File: src/rtl/dem_dwa_mchan.sv
// Multi-channel DEM encoder: maps time-multiplexed signed DSM codes onto unit-element
// selects using thermometer, DWA, bidirectional DWA or dither-randomised DWA.
module dem_dwa_mchan #(
    parameter int          NCH       = 2,
    parameter int          NELEM     = 16,
    parameter int          CODE_W    = 5,
    parameter logic [15:0] LFSR_SEED = 16'hACE1,
    localparam int         CH_W      = (NCH > 1) ? $clog2(NCH) : 1
) (
    input  logic                    mclk512,
    input  logic                    reset,
    input  logic                    dem_en,
    input  logic [1:0]              dem_mode,
    input  logic                    dem_clr,
    input  logic                    dsm_valid,
    input  logic [CH_W-1:0]         dsm_ch,
    input  logic [CODE_W-1:0]       dsm_code,
    output logic [NCH*NELEM-1:0]    dem_out,
    output logic [NCH-1:0]          dem_out_valid,
    output logic                    dem_ovfl,
    output logic                    dither
);

    localparam int               PTR_W = $clog2(NELEM);
    localparam int               SUM_W = CODE_W + PTR_W + 2;
    localparam logic [CH_W:0]    NCH_L = (CH_W + 1)'(NCH);

    logic [PTR_W-1:0]        ptr [NCH];
    logic [NCH-1:0]          dir;
    logic [15:0]             lfsr;

    logic                    ch_ok;
    logic                    accept;
    logic [CH_W-1:0]         ch_idx;
    logic signed [SUM_W-1:0] sum;
    logic [PTR_W:0]          k;
    logic                    clamp;
    logic [1:0]              offset;
    logic [PTR_W-1:0]        p_cur;
    logic [PTR_W-1:0]        start;
    logic [PTR_W-1:0]        p_next;
    logic [NELEM-1:0]        mask;
    logic [NELEM-1:0]        slice;
    logic [NCH-1:0]          valid_next;
    logic                    lfsr_fb;

    // dsm_valid qualifies a sample for exactly one cycle; there is no backpressure,
    // so every accepted sample produces its slice and valid pulse on the same edge.
    always_comb begin
        ch_ok   = ({1'b0, dsm_ch} < NCH_L);
        accept  = dem_en && dsm_valid && ch_ok && !dem_clr;
        ch_idx  = ch_ok ? dsm_ch : '0;
        p_cur   = ptr[ch_idx];
        offset  = {lfsr[0], lfsr[1]};
        lfsr_fb = lfsr[0] ^ lfsr[2] ^ lfsr[3] ^ lfsr[5];

        sum   = SUM_W'($signed(dsm_code)) + SUM_W'(NELEM / 2);
        k     = '0;
        clamp = 1'b0;
        if (sum[SUM_W-1]) begin
            clamp = 1'b1;
        end else if (sum > SUM_W'(NELEM)) begin
            k     = (PTR_W + 1)'(NELEM);
            clamp = 1'b1;
        end else begin
            k = sum[PTR_W:0];
        end

        // k == NELEM truncates to 0 here, which is exactly the mod-NELEM pointer step.
        start  = p_cur;
        p_next = p_cur;
        case (dem_mode)
            2'b00: begin
                start  = '0;
                p_next = p_cur;
            end
            2'b01: begin
                start  = p_cur;
                p_next = p_cur + k[PTR_W-1:0];
            end
            2'b10: begin
                if (!dir[ch_idx]) begin
                    start  = p_cur;
                    p_next = p_cur + k[PTR_W-1:0];
                end else begin
                    start  = p_cur - k[PTR_W-1:0];
                    p_next = p_cur - k[PTR_W-1:0];
                end
            end
            default: begin
                start  = p_cur + PTR_W'(offset);
                p_next = p_cur + PTR_W'(offset) + k[PTR_W-1:0];
            end
        endcase

        mask  = ~({NELEM{1'b1}} << k);
        slice = (mask << start) | (mask >> (NELEM - int'(start)));

        for (int c = 0; c < NCH; c++) begin
            valid_next[c] = accept && (ch_idx == CH_W'(c));
        end
    end

    always_ff @(posedge mclk512 or posedge reset) begin
        if (reset) begin
            dem_out       <= '0;
            dem_out_valid <= '0;
            dem_ovfl      <= 1'b0;
            dir           <= '0;
            lfsr          <= LFSR_SEED;
            for (int c = 0; c < NCH; c++) begin
                ptr[c] <= '0;
            end
        end else if (dem_clr) begin
            dem_out       <= '0;
            dem_out_valid <= '0;
            dem_ovfl      <= 1'b0;
            dir           <= '0;
            for (int c = 0; c < NCH; c++) begin
                ptr[c] <= '0;
            end
        end else begin
            dem_out_valid <= valid_next;
            if (accept) begin
                ptr[ch_idx]                      <= p_next;
                dem_out[ch_idx*NELEM +: NELEM]   <= slice;
                if (clamp) begin
                    dem_ovfl <= 1'b1;
                end
                if (dem_mode == 2'b10) begin
                    dir[ch_idx] <= ~dir[ch_idx];
                end
                if (dem_mode == 2'b11) begin
                    lfsr <= {lfsr_fb, lfsr[15:1]};
                end
            end
        end
    end

    assign dither = lfsr[0];

endmodule

File: config.mk
export PLATFORM = asap7
export DESIGN_NAME = dem_dwa_mchan
export DESIGN_NICKNAME = d
export VERILOG_FILES = /design/src/rtl/dem_dwa_mchan.sv
export SDC_FILE = /design/constraint.sdc
export NUM_CORES = 1
export LEC_CHECK = 0
export ABC_AREA = 1
export BUFFER_PORTS_ARGS = -buffer_cell BUFx2_ASAP7_75t_R
export CORE_UTILIZATION = 50
export CORNER = TC
export CTS_CLUSTER_SIZE = 25
export DETAILED_ROUTE_END_ITERATION = 16
export GPL_TIMING_DRIVEN = 0
export PLACE_DENSITY = 0.83
export SYNTH_ARGS = -nofsm -noshare
export SYNTH_HDL_FRONTEND = slang
export SYNTH_SLANG_ARGS = --single-unit
File: constraint.sdc
# times in ps, capacitances in fF
create_clock -name mclk512 -period 460 [get_ports mclk512]
set_input_delay 46 -clock mclk512 [delete_from_list [all_inputs] [get_ports mclk512]]
set_output_delay 46 -clock mclk512 [all_outputs]
set_load 1 [all_outputs]
Word level (Yosys, flattened, before mapping). Cells that the tools add are included.

Flip-flop bits (word level): 61. Latch bits: 0. Memory bits (writable): 0. Memory bits (read-only): 0. Bits of input ports: 13. Output and inout port bits: 36. Memories: 0.

Add/subtract/negate cells: 7. $mul: 0. Divide/modulo/power cells: 0. $lt $le $gt $ge: 5. Eq/ne operators: 3. Shifts and indexed selects: 5. Mux-type cells: 31. Bitwise gates (word level): 9. Reduce and logical (&&, ||, !) cells: 14.

Operators by type and width (number): two-way mux 32 bit (2); negation 5 -> 34 bit (1); variable shift 16 x 34 -> 32 bit (first input constant) (1); variable part select 16 x 34 -> 32 bit (1); bitwise mux 32 bit (1); >> shifter 16 x 32 -> 16 bit (1); two-way mux 4 bit (6); one-hot mux 4 bit (3 select lines) (2); two-way mux 8 bit (2); inverter 16 bit (1); OR 16 bit (1); << shifter 16 x 4 -> 16 bit (1); << shifter 16 x 5 -> 16 bit (first input constant) (1); two-way mux 5 bit (2); adder 4 bit (2); bitwise mux 8 bit (1); two-way mux 1 bit (8); two-way mux 2 bit (4); adder 5 x 5 -> 6 bit (second input constant) (1); greater-than comparator 6 bit (second input constant) (1); logical AND 1 bit (6); nonzero test 2 bit (3); subtractor 5 x 4 -> 6 bit (first input constant) (1); adder 4 x 2 -> 4 bit (1); other kinds (17) (23).

Depth between registers and ports, before layout. Gate-level depths: netlist of run 1.

Word-level depth: 14. Mapped depth: 19. Mapped depth without buffers: 17.

Worst setup path after synthesis of run 1. OpenSTA, ideal clock, no wires.

Path kind: input -> register. Start: input dsm_ch. End: register dem_out[25]. Setup time: 28.3 ps. Data arrival time: 478.0 ps. Data required time: 431.7 ps. Slack: -46.4 ps. Stages: 19. Cell sequence: BUFx6f > NOR2x1 > AOI21x1 > INVx1 > FAx1 > INVx1 > NAND2x1 > OAI21x1 > INVx1 > NAND2x2 > NOR2x1 > INVx2 > XOR2x2 > BUFx4f > NAND2x1 > OAI21x1 > NOR2x1 > NOR2x1 > OAI21x1.

Cells in the longest elaborated chain, start to end: 14. Elaborated cells between the ends (all ways): 20.

RTL lines: start: declaration (RTL line 16) `input logic [CH_W-1:0] dsm_ch,`; inverter 1 -> 2 bit (not written as such) (RTL line 53) `p_cur = ptr[ch_idx];`; two-way mux 4 bit (not written as such) (3 in series) (RTL line 53); subtractor 4 bit (RTL line 86) `start = p_cur - k[PTR_W-1:0];`; two-way mux 4 bit (RTL line 82) `if (!dir[ch_idx]) begin`; one-hot mux 4 bit (3 select lines) (RTL line 72) `case (dem_mode)`; subtractor 5 x 4 -> 6 bit (RTL line 97) `slice = (mask << start) | (mask >> (NELEM - int'(start)));`; >> shifter 16 x 32 -> 16 bit (RTL line 97); OR 16 bit (RTL line 97); variable part select 16 x 34 -> 32 bit (RTL line 126) `dem_out[ch_idx*NELEM +: NELEM] <= slice;`; bitwise mux 32 bit (*) (RTL line 126); two-way mux 32 bit (*) (RTL line 124) `if (accept) begin`; two-way mux 32 bit (*) (RTL line 114) `end else if (dem_clr) begin`; end signal: indexed assignment (RTL line 126); end: declaration (RTL line 18) `output logic [NCH*NELEM-1:0] dem_out,`.

Mark *: on every way between the ends. The rest lies on a longest branch, timed or not. The select of a mux whose other input is x is not followed. A chain may end at the register's enable or synchronous reset.

Worst setup path after layout of run 1.
Start: register ptr[0] (netlist bit). End: register dem_out[24].

Cells in the longest elaborated chain, start to end: 13. Elaborated cells between the ends (all ways): 15.

RTL lines: start: declaration (RTL line 28) `logic [PTR_W-1:0] ptr [NCH];`; start signal: indexed assignment (RTL line 125) `ptr[ch_idx] <= p_next;`; two-way mux 4 bit (not written as such) (*) (3 in series) (RTL line 53); subtractor 4 bit (RTL line 86); two-way mux 4 bit (RTL line 82); one-hot mux 4 bit (3 select lines) (*) (RTL line 72); subtractor 5 x 4 -> 6 bit (RTL line 97); >> shifter 16 x 32 -> 16 bit (RTL line 97); OR 16 bit (*) (RTL line 97); variable part select 16 x 34 -> 32 bit (*) (RTL line 126); bitwise mux 32 bit (*) (RTL line 126); two-way mux 32 bit (*) (RTL line 124); two-way mux 32 bit (*) (RTL line 114).

Marked as above.

==> metrics.yaml, run 1 <==
floorplan.die.height_um: 14.9
floorplan.initialDensity_pct: 50.8
final_util_pct: 60.8
pwr-share-clk_pct: 18.6
whs_ps: 10.3
route.vias.total: 6228
total_power_w: 0.000656
critical-path-top-cell-by-count: "NAND2x2"
synth_cell_types: 34
power.ir.vdd_worst_mv: 2.13
worst_path_dominant_cell_family: "simple AND/OR/NAND/NOR gates"
netlist_area_um2: 82.6
worstPathMaxFanout: 5
critical_path_arrival_ps: 509
critical_path.endpoint_type: "flip-flop"
first_pass_iters: 4
critical-path-slowest-cell: "DFFASRHQNx1"
h-tree-depth: 3
worstPathRequired_ps: 504
cts.path.max_buffers: 2
drc: 0
yosys.area.top_type: "DFFASRHQNx1"
clkSlewWorstSetupHoldPaths_ps: 25
synth_top_area_share_pct: 28.0
mean_routed_wirelength_per_cell_um: 1.74
total_half_perimeter_wirelength_after_legalization_and_detailed_placement_um: 1320
report.final.slew_viol_count: 0
clkLatencyLatePin_ps: 63
finalHoldViolations: 0
cts.root.buffer_cell: "BUFx4"
drt_iter0_markers: 101
post_layout_nonfiller_instances: 955
chipWidth_um: 14.9
cts_inserted_buffers: 9
power.switching_fraction_pct: 47.5
post_dr_vias_cell: 6.52
seq_power_share_pct: 23.8
ios: 49
leakage_nw: 73.1
crit_path_class: "reg2reg"
worst_slew_pin_slew_ps: 105
multi_input_area_um2: 52.8
max_freq_mhz: 2150
routed_wl_um: 1660
floorplan.core_area_um2: 162
worst_slew_margin_rel_pct: 67.2
synth_sequential_area_ratio_pct: 28.0
grt_setup_unrepaired: "yes"
post-route-min-period_ps: 465
outcome: "finished with violations"
pwr-share-comb_pct: 57.6
synth_warnings: 1
crit_start_category: "flip-flop"
skew_ps: 4.95
violated_checks: "setup timing"
final_common_cell: "NAND2x1"
floorplan.rows: 47
gp_congestion: 0.582
worst_hold_path_type: "in2async"
area_growth_pct: 19.6
post_synthesis_average_cell_area_um2: 0.117
postSynthRegisterBits: 61
grt_first_pass_wirelength_um: 2750
worstPathCellList: "NAND2x2 > NAND2x2 > NAND2x1 > INVx1 > FAx1 > AND2x2 > OAI21x1 > NAND2x2 > XOR2x2 > BUFx3 > NAND2x2 > OAI21x1 > AND2x2 > NOR2x2 > NOR2x1 > NOR2x1 > OAI21x1"
cap_violations: 0
post_route_cells_drive_above_1_share_pct: 25.1
critical-path-max-stage-delay_ps: 77
final_min_period_over_clock_period_pct: 101
route.antenna.remaining_nets: 0
post-route-worst-setup-slack_ps: -5.34
numClockSinks: 61
overflow: 0
diodes: 0
final_nets: 875
p_per_area_nw_per_um2: 6640
most-common-layout-cells: "NAND2x1, INVx1, OAI21x1"
all_layer_gr_usage_pct: 9.40
synth.top_cells.by_area: "DFFASRHQNx1, NAND2x1, OAI21x1, NOR2x1, AOI21x1"
cell_internal_pwr_w: 0.000344
grt_start_max_net_pins: 28
synth_cells: 704
die_area_um2: 221
finalSetupViolations: 20
setup-tns-final_ps: -57.9
place.detailed.instances: 906
critical_path_buf_inv_count: 2
area.sequential_um2: 23.1
cts_tree: "built"
io_buffer_count: 46
final.fill_count: 846
net-switching-power_w: 0.000312
grt_pass1_vias: 5759
[sequential cells by signal, summed over array words and instances (netlist names)]
signal,flops
dem_out,32
lfsr,16
ptr,8
dem_out_valid,2
dir,2
dem_ovfl,1
[final cells by class]
cell class	count	share of cell area [%]
clock inverter	6	1.08
buffer	29	3.23
sequential	61	23.4
tie	61	2.70
multi-input combinational	503	53.5
inverter	110	5.17
clock buffer	10	1.14
timing repair buffer	81	7.01
tap	94	2.78
[power by group through the flow]
| stage | clock network [W] | registers (W) | logic, W |
|---|---|---|---|
| after global routing | 0.000128 | 0.000157 | 0.000396 |
| after floorplan | 0 | 0.000157 | 0.000300 |
| after global placement | 0 | 0.000159 | 0.000339 |
| after CTS | 0.000122 | 0.000156 | 0.000362 |
| final | 0.000122 | 0.000156 | 0.000378 |
| after detailed placement | 0 | 0.000159 | 0.000344 |
[per-layer routing]
metal,GRT usage (%),routed length [um]
M3,19.9,882
M2,21.9,599
M5,2.13,30
M7,0,0
M4,1.45,151
M6,0,0
[cells in the mapped netlist, drive strengths merged]
cell type / count
AND2: 18
AOI21: 51
AO22: 3
AND4: 1
NAND2: 155
XNOR2: 2
OAI22: 6
AO32: 3
NAND3: 10
AOI211: 2
AOI22: 1
DFFASRHQN: 61
AOI221: 1
FA: 6
NOR2: 76
AO21: 44
OAI21: 75
XOR2: 13
OA21: 12
INV: 110
AND3: 9
OR3: 6
OR2: 7
OA211: 1
BUF: 29
NOR3: 1
TIEHI: 1
[per-stage QoR]
step	setup slack [ps]	area [um2]
after floorplan	-18.0	86.0
after global placement	-80.9	92.1
after detailed placement	-85.5	92.7
after CTS	-10.9	97.1
after global routing	-28.2	98.8
final	-5.34	98.8
[worst reg2reg max path: cells and delay by family (launching register included)]
| kind | cells | stage delay [ps] |
|---|---|---|
| flip-flops | 1 | 77 |
| adder cells (fa/ha/maj) | 1 | 49 |
| AO/OA/AOI/OAI | 3 | 46 |
| buffers and inverters | 2 | 40 |
| AND/OR/NAND/NOR | 10 | 186 |
| XOR/XNOR | 1 | 47 |
[kinds of logic (layout without fill, tap and decap cells)]
family          count (synthesis)  after routing  share of synthesized area, %
compound gates                199            199                          26.9
xor+xnor                       15             15                          2.93
fa+ha+maj                       6              6                          1.48
buf+inv                       139            236                          9.31
flops                          61             61                          28.0
other cells                     1             61                        0.0530
simple gates                  283            283                          31.3
[worst paths after layout]
kind,start,to,slack (ps),depth (start not counted)
setup / recovery,ptr[0],dem_out[24],-5,17
hold / removal,reset,dem_out_valid[0],10,3
setup reg to reg,ptr[0],dem_out[24],-5,17
hold reg to reg,ptr[7],ptr[7],58,1
max in group asynchronous,reset,lfsr[0],371,4
min in group mclk512,dem_clr,dem_ovfl,22,3
[timing repair]
item,CTS,global route
pin swaps,20,23
hold buffers,1,0
setup buffers,18,11
gates resized for setup,11,15
endpoints found under the setup margin,32,32
hold endpoints to repair,5,0
cloned,2,1
Note: power is estimated with default switching activity, not from simulation.
==> run 2: changes to the inputs <==
--- a/config.mk
+++ b/config.mk
@@ -7,12 +7,12 @@
 export LEC_CHECK = 0
 export ABC_AREA = 1
 export BUFFER_PORTS_ARGS = -buffer_cell BUFx2_ASAP7_75t_R
-export CORE_UTILIZATION = 50
+export CORE_UTILIZATION = 30
 export CORNER = TC
 export CTS_CLUSTER_SIZE = 25
 export DETAILED_ROUTE_END_ITERATION = 16
 export GPL_TIMING_DRIVEN = 0
-export PLACE_DENSITY = 0.83
+export PLACE_DENSITY = 0.59
 export SYNTH_ARGS = -nofsm -noshare
 export SYNTH_HDL_FRONTEND = slang
 export SYNTH_SLANG_ARGS = --single-unit
==> run 2 against run 1 <==
The flow still finishes with violations (setup timing); total power fell by 0.21%; design area rose by 0.52%; via count fell by 3.2%; largest power group unchanged.
==> metrics.yaml, run 2 (synthesis results as in run 1) <==
cap_violations: 0  # unchanged
grt_pass1_vias: 5544  # was 5759
drc: 0  # unchanged
critical_path.endpoint_type: "flip-flop"  # unchanged
final_nets: 877  # was 875
final.fill_count: 1435  # was 846
floorplan.core_area_um2: 272  # was 162 um2
cts_inserted_buffers: 9  # unchanged
route.vias.total: 6028  # was 6228
h-tree-depth: 3  # unchanged
worst_hold_path_type: "in2async"  # unchanged
place.detailed.instances: 934  # was 906
all_layer_gr_usage_pct: 6.28  # was 9.40%
clkSlewWorstSetupHoldPaths_ps: 22  # was 25 ps
dpl_cell_area_um2: 93.5  # was 92.7 um2
p_per_area_nw_per_um2: 6600  # was 6640 nW/um2
worst_slew_margin_rel_pct: 68.8  # was 67.2%
clkLatencyLatePin_ps: 64  # was 63 ps
worst_slew_pin_slew_ps: 100  # was 105 ps
outcome: "finished with violations"  # unchanged
whs_ps: 16.1  # was 10.3 ps
skew_ps: 4.50  # was 4.95 ps
leakage_nw: 73.5  # was 73.1 nW
diodes: 0  # unchanged
floorplan.die.height_um: 18.6  # was 14.9 um
grt_setup_unrepaired: "yes"  # unchanged
critical-path-max-stage-delay_ps: 76  # was 77 ps
io_buffer_count: 46  # unchanged
post_layout_nonfiller_instances: 985  # was 955
crit_path_class: "reg2reg"  # unchanged
post-route-worst-setup-slack_ps: -5.32  # was -5.34 ps
mean_routed_wirelength_per_cell_um: 1.77  # was 1.74 um
ios: 49  # unchanged
first_pass_iters: 4  # unchanged
grt_first_pass_wirelength_um: 2780  # was 2750 um
grt_start_max_net_pins: 31  # was 28
route.antenna.remaining_nets: 0  # unchanged
final_min_period_over_clock_period_pct: 101  # about the same
largest_register_ffs: 32  # unchanged
top_register: "dem_out"  # unchanged
overflow: 0  # unchanged
power.ir.vdd_worst_mv: 2.85  # was 2.13 mV
crit_start_category: "flip-flop"  # unchanged
floorplan.initialDensity_pct: 30.3  # was 50.8%
critical_path_arrival_ps: 508  # was 509 ps
critical_path_buf_inv_count: 2  # unchanged
cts.root.buffer_cell: "BUFx4"  # unchanged
final_common_cell: "NAND2x1"  # unchanged
post-route-cell-area_um2: 99.3  # was 98.8 um2
total_half_perimeter_wirelength_after_legalization_and_detailed_placement_um: 1420  # was 1320 um
drt_iter0_markers: 110  # was 101
worstPathCellList: "NAND2x2 > NAND2x2 > NAND2x1 > INVx1 > FAx1 > AND2x2 > OAI21x1 > NAND2x2 > XOR2x2 > BUFx6f > NAND2x2 > OAI21x1 > AND2x2 > NOR2x2 > NAND2x1 > NAND2x1 > OAI21x1"  # was NAND2x2 > NAND2x2 > NAND2x1 > INVx1 > FAx1 > AND2x2 > OAI21x1 > NAND2x2 > XOR2x2 > BUFx3 > NAND2x2 > OAI21x1 > AND2x2 > NOR2x2 > NOR2x1 > NOR2x1 > OAI21x1
cts.path.max_buffers: 2  # unchanged
max_freq_mhz: 2150  # about the same
chipWidth_um: 18.6  # was 14.9 um
post_route_cells_drive_above_1_share_pct: 24.6  # was 25.1%
critical-path-slowest-cell: "DFFASRHQNx1"  # unchanged
post-route-min-period_ps: 465  # about the same
numClockSinks: 61  # unchanged
floorplan.rows: 61  # was 47
area_growth_pct: 20.2  # was 19.6%
worst_path_dominant_cell_family: "simple AND/OR/NAND/NOR gates"  # unchanged
routed_wl_um: 1750  # was 1660 um
cts_tree: "built"  # unchanged
gp_congestion: 0.564  # was 0.582
violated_checks: "setup timing"  # unchanged
most-common-layout-cells: "NAND2x1, INVx1, OAI21x1"  # unchanged
critical-path-top-cell-by-count: "NAND2x2"  # unchanged
finalSetupViolations: 10  # was 20
post_dr_vias_cell: 6.12  # was 6.52
report.final.slew_viol_count: 0  # unchanged
worstPathMaxFanout: 6  # was 5
worstPathRequired_ps: 503  # was 504 ps
finalHoldViolations: 0  # unchanged
die_area_um2: 346  # was 221 um2
largest_registers: "dem_out x32, lfsr x16, ptr x8"  # unchanged
## run 2: cell count changes in the layout (fill, tap and decap cells not counted), moves of 2 or more
cell,previous run,this run
INVx4,3,5
INVx2,10,8
BUFx8,0,2
NAND2x2,19,14
INVx6,2,0
NAND2x1,136,141
## run 2: path summary, 6_finish.rpt
kind,startpoint,to,slack (ps),cells after the start
min in group mclk512,dem_clr,dem_ovfl,22,3
worst min register to register,ptr[3],ptr[3],59,1
max in group asynchronous,reset,lfsr[10],370,5
worst max register to register,ptr[0],dem_out[0],-5,17
worst max-delay path,ptr[0],dem_out[0],-5,17
worst min-delay path,reset,dem_out_valid[1],16,4
## run 2: per-stage QoR
stage | setup TNS [ps] | util, % | total power, W | setup WS, ps
floorplan | -329 | - | 0.000458 | -18.0
global placement | -2671 | 34.1 | 0.000502 | -87.8
detailed placement | -2683 | 34.4 | 0.000505 | -87.7
CTS | -68.3 | 36.0 | 0.000651 | -7.44
global route | -526 | 36.5 | 0.000683 | -24.3
finish | -27.9 | 36.5 | 0.000655 | -5.32
## run 2: where the power goes
| group | switching [W] | total [W] | leakage (nW) | internal [W] |
|---|---|---|---|---|
| logic | 0.000224 | 0.000376 | 61.8 | 0.000152 |
| clock network | 0.0000606 | 0.000123 | 2.27 | 0.0000627 |
| registers | 0.0000152 | 0.000155 | 9.42 | 0.000140 |
| total | 0.000299 | 0.000655 | 73.5 | 0.000355 |
## run 2: what timing repair did
item / in CTS / in global routing
hold buffers: 2 / 0
gates resized for setup: 11 / 14
pin swaps: 31 / 23
setup buffers: 22 / 8
setup endpoints to repair: 32 / 32
hold endpoints to repair: 3 / 0
cloned: 2 / 1
## run 2: routing by layer
layer,share of wire (%),up-vias,wire length [um],GRT usage (%)
M5,2.3,0,40,1.73
M2,42,3342,734,14.9
M7,0,-,0,0
M1,-,2457,-,-
M3,50,185,881,12.7
M6,0,0,0,0
M4,5.3,44,92,1.24
## run 2: cell type report
class                      count  area, um2  share of cell area [%]
tie                           61       2.67                    2.69
buffer                        29       3.22                    3.25
clock inverter                 4      0.350                   0.352
sequential                    61       23.1                    23.3
tap                          122       3.56                    3.58
inverter                     110       5.12                    5.15
timing repair buffer          83       7.23                    7.28
multi-input combinational    503       52.5                    52.9
clock buffer                  12       1.47                    1.48
## run 2: tightest hold or removal path, delay by kind of cell
family,cells,cell delay [ps]
buffers and inverters,4,66
==> run 3: changes to the inputs <==
--- a/config.mk
+++ b/config.mk
@@ -7,12 +7,12 @@
 export LEC_CHECK = 0
 export ABC_AREA = 1
 export BUFFER_PORTS_ARGS = -buffer_cell BUFx2_ASAP7_75t_R
-export CORE_UTILIZATION = 30
+export CORE_UTILIZATION = 45
 export CORNER = TC
 export CTS_CLUSTER_SIZE = 25
 export DETAILED_ROUTE_END_ITERATION = 16
 export GPL_TIMING_DRIVEN = 0
-export PLACE_DENSITY = 0.59
+export PLACE_DENSITY = 0.75
 export SYNTH_ARGS = -nofsm -noshare
 export SYNTH_HDL_FRONTEND = slang
 export SYNTH_SLANG_ARGS = --single-unit
==> constraint.sdc (replaced) <==
# times in ps, capacitances in fF
create_clock -name mclk512 -period 550 [get_ports mclk512]
set_input_delay 55 -clock mclk512 [delete_from_list [all_inputs] [get_ports mclk512]]
set_output_delay 55 -clock mclk512 [all_outputs]
set_load 1 [all_outputs]
==> run 3 against run 2 <==
The flow now finishes without violations; clock skew increased by 0.47 ps; first-iteration DRC count grew 32%; maximum frequency shrank 9.6%; flip-flop and latch count did not move; register-to-register slack gained 40 ps; design area is 4.9% lower; critical path depth unchanged; die area is 30% lower; wire length decreased by 10%; setup slack better by 40 ps; via count is 2.0% lower; global-route usage rose by 1.9 points; critical path type unchanged.
==> metrics.yaml, run 3 (synthesis results as in run 1) <==
outcome: "finished, final reports clean"  # was finished with violations
post-route-min-period_ps: 515  # was 465 ps
io_buffer_count: 46  # unchanged
grt_pass1_vias: 5426  # was 5544
crit_start_category: "flip-flop"  # unchanged
final_common_cell: "NAND2x1"  # unchanged
chipWidth_um: 15.5  # was 18.6 um
total_power_w: 0.000515  # was 0.000655 W
critical_path_arrival_ps: 570  # was 508 ps
floorplan.initialDensity_pct: 46.2  # was 30.3%
worstPathMaxFanout: 10  # was 6
diodes: 0  # unchanged
post-route-cell-area_um2: 94.4  # was 99.3 um2
cap_violations: 0  # unchanged
overflow: 0  # unchanged
worst_slew_pin_slew_ps: 96.4  # was 100 ps
numClockSinks: 61  # unchanged
power.switching_fraction_pct: 47.9  # was 45.7%
ios: 49  # unchanged
cts_tree: "built"  # unchanged
route.vias.total: 5905  # was 6028
h-tree-depth: 3  # unchanged
postCtsResizedCells: 0  # was 11
pwr-share-comb_pct: 54.9  # was 57.4%
skew_ps: 4.97  # was 4.50 ps
routed_wl_um: 1570  # was 1750 um
post_dr_vias_cell: 6.36  # was 6.12
cell_internal_pwr_w: 0.000268  # was 0.000355 W
grt_start_max_net_pins: 28  # was 31
rr_endpoint: "dem_out[14]"  # was dem_out[0]
critical_path.endpoint_type: "flip-flop"  # unchanged
leakage_nw: 66.4  # was 73.5 nW
place_ws_ps: -42.8  # was -87.7 ps
grt_setup_unrepaired: "no"  # was yes
first_pass_iters: 3  # was 4
floorplan.core_area_um2: 179  # was 272 um2
die_area_um2: 242  # was 346 um2
top_register: "dem_out"  # unchanged
clkLatencyLatePin_ps: 64  # about the same
r2r.worst_path.cells: 17  # unchanged
cts.root.buffer_cell: "BUFx4"  # unchanged
dpl_cell_area_um2: 92.1  # was 93.5 um2
most-common-layout-cells: "NAND2x1, INVx1, OAI21x1"  # unchanged
finalSetupViolations: 0  # was 10
finalHoldViolations: 0  # unchanged
final_nets: 844  # was 877
pwr-share-clk_pct: 19.8  # was 18.8%
grt_first_pass_wirelength_um: 2630  # was 2780 um
gp_congestion: 0.596  # was 0.564
clkSlewWorstSetupHoldPaths_ps: 26  # was 22 ps
all_layer_gr_usage_pct: 8.20  # was 6.28%
worstPathRequired_ps: 605  # was 503 ps
worstPathCellList: "NAND2x1 > NAND2x2 > NAND2x1 > INVx1 > FAx1 > AND2x2 > OAI21x1 > NAND2x2 > NOR2x1 > INVx2 > NOR2x1 > INVx2 > NAND2x1 > BUFx6f > NOR2x1 > AOI21x1 > OAI21x1"  # was NAND2x2 > NAND2x2 > NAND2x1 > INVx1 > FAx1 > AND2x2 > OAI21x1 > NAND2x2 > XOR2x2 > BUFx6f > NAND2x2 > OAI21x1 > AND2x2 > NOR2x2 > NAND2x1 > NAND2x1 > OAI21x1
power.ir.vdd_worst_mv: 1.72  # was 2.85 mV
worst_hold_path_type: "in2async"  # unchanged
r2r_slack_ps: 35  # was -5 ps
mean_routed_wirelength_per_cell_um: 1.69  # was 1.77 um
whs_ps: 11.0  # was 16.1 ps
drt_iter0_markers: 145  # was 110
final_min_period_over_clock_period_pct: 93.6  # was 101%
seq_power_share_pct: 25.3  # was 23.7%
post-route-worst-setup-slack_ps: 35.1  # was -5.32 ps
floorplan.die.height_um: 15.5  # was 18.6 um
drc: 0  # unchanged
worst_slew_margin_rel_pct: 69.9  # was 68.8%
largest_registers: "dem_out x32, lfsr x16, ptr x8"  # unchanged
place.detailed.instances: 910  # was 934
route.antenna.remaining_nets: 0  # unchanged
worstReg2RegStart: "ptr[4]"  # was ptr[0]
critical-path-slowest-cell: "DFFASRHQNx1"  # unchanged
cts.path.max_buffers: 2  # unchanged
max_freq_mhz: 1940  # was 2150 MHz
cts_inserted_buffers: 9  # unchanged
post_route_cells_drive_above_1_share_pct: 19.2  # was 24.6%
post_layout_nonfiller_instances: 928  # was 985
crit_path_class: "reg2reg"  # unchanged
floorplan.rows: 49  # was 61
total_half_perimeter_wirelength_after_legalization_and_detailed_placement_um: 1310  # was 1420 um
report.final.slew_viol_count: 0  # unchanged
p_per_area_nw_per_um2: 5460  # was 6600 nW/um2
area_growth_pct: 14.3  # was 20.2%
critical-path-max-stage-delay_ps: 74  # was 76 ps
largest_register_ffs: 32  # unchanged
net-switching-power_w: 0.000247  # was 0.000299 W
-- run 3: worst max-delay path by stage --
stage                              to  depth (start not counted)    from
after floorplan           dem_out[25]                         19  dsm_ch
after global placement    dem_out[25]                         20  dsm_ch
after detailed placement   dem_out[9]                         20  dsm_ch
after CTS                 dem_out[14]                         17  ptr[4]
after global routing      dem_out[29]                         17  ptr[4]
final                     dem_out[14]                         17  ptr[4]
-- run 3: metal layers --
| layer | track usage (%) | routed length, um |
|---|---|---|
| M2 | 20.3 | 645 |
| M3 | 16.4 | 775 |
| M4 | 1.26 | 119 |
| M5 | 1.88 | 32 |
| M6 | 0 | 0 |
| M7 | 0 | 0 |
-- run 3: area by class of cell --
type                            instances  area [um2]
Buffer                                 29        2.78
Clock buffer                           10        1.12
Clock inverter                          6        1.06
Fill cell                            1006        84.2
Inverter                              110        4.91
Multi-Input combinational cell        503        51.7
Sequential cell                        61        23.1
Tap cell                               98        2.86
Tie cell                               61        2.67
Timing Repair Buffer                   50        4.16
-- run 3: timing repair --
action,in CTS,in global routing
setup buffers,1,0
endpoints found under the hold margin,8,0
endpoints found under the setup margin,2,0
hold buffers,1,0
-- run 3: stage by stage --
stage               utilization (%)  TNS, ps
floorplan                         -        0
global placement               51.2     -995
detailed placement             51.5    -1067
CTS                            52.9        0
global route                   52.9        0
finish                         52.9        0
-- run 3: critical path: cells and delay by family (launching register included) --
kind	cells	cell delay, ps
AO/OA/AOI/OAI	3	54
adder cells (fa/ha/maj)	1	54
buffers and inverters	4	83
flip-flops	1	74
AND/OR/NAND/NOR	9	237
-- run 3: power groups by stage --
stage / clock [W] / sequential (W) / combinational [W]
floorplan: 0 / 0.000131 / 0.000247
global placement: 0 / 0.000133 / 0.000280
detailed placement: 0 / 0.000133 / 0.000283
CTS: 0.000103 / 0.000130 / 0.000284
global route: 0.000107 / 0.000131 / 0.000299
finish: 0.000102 / 0.000130 / 0.000283
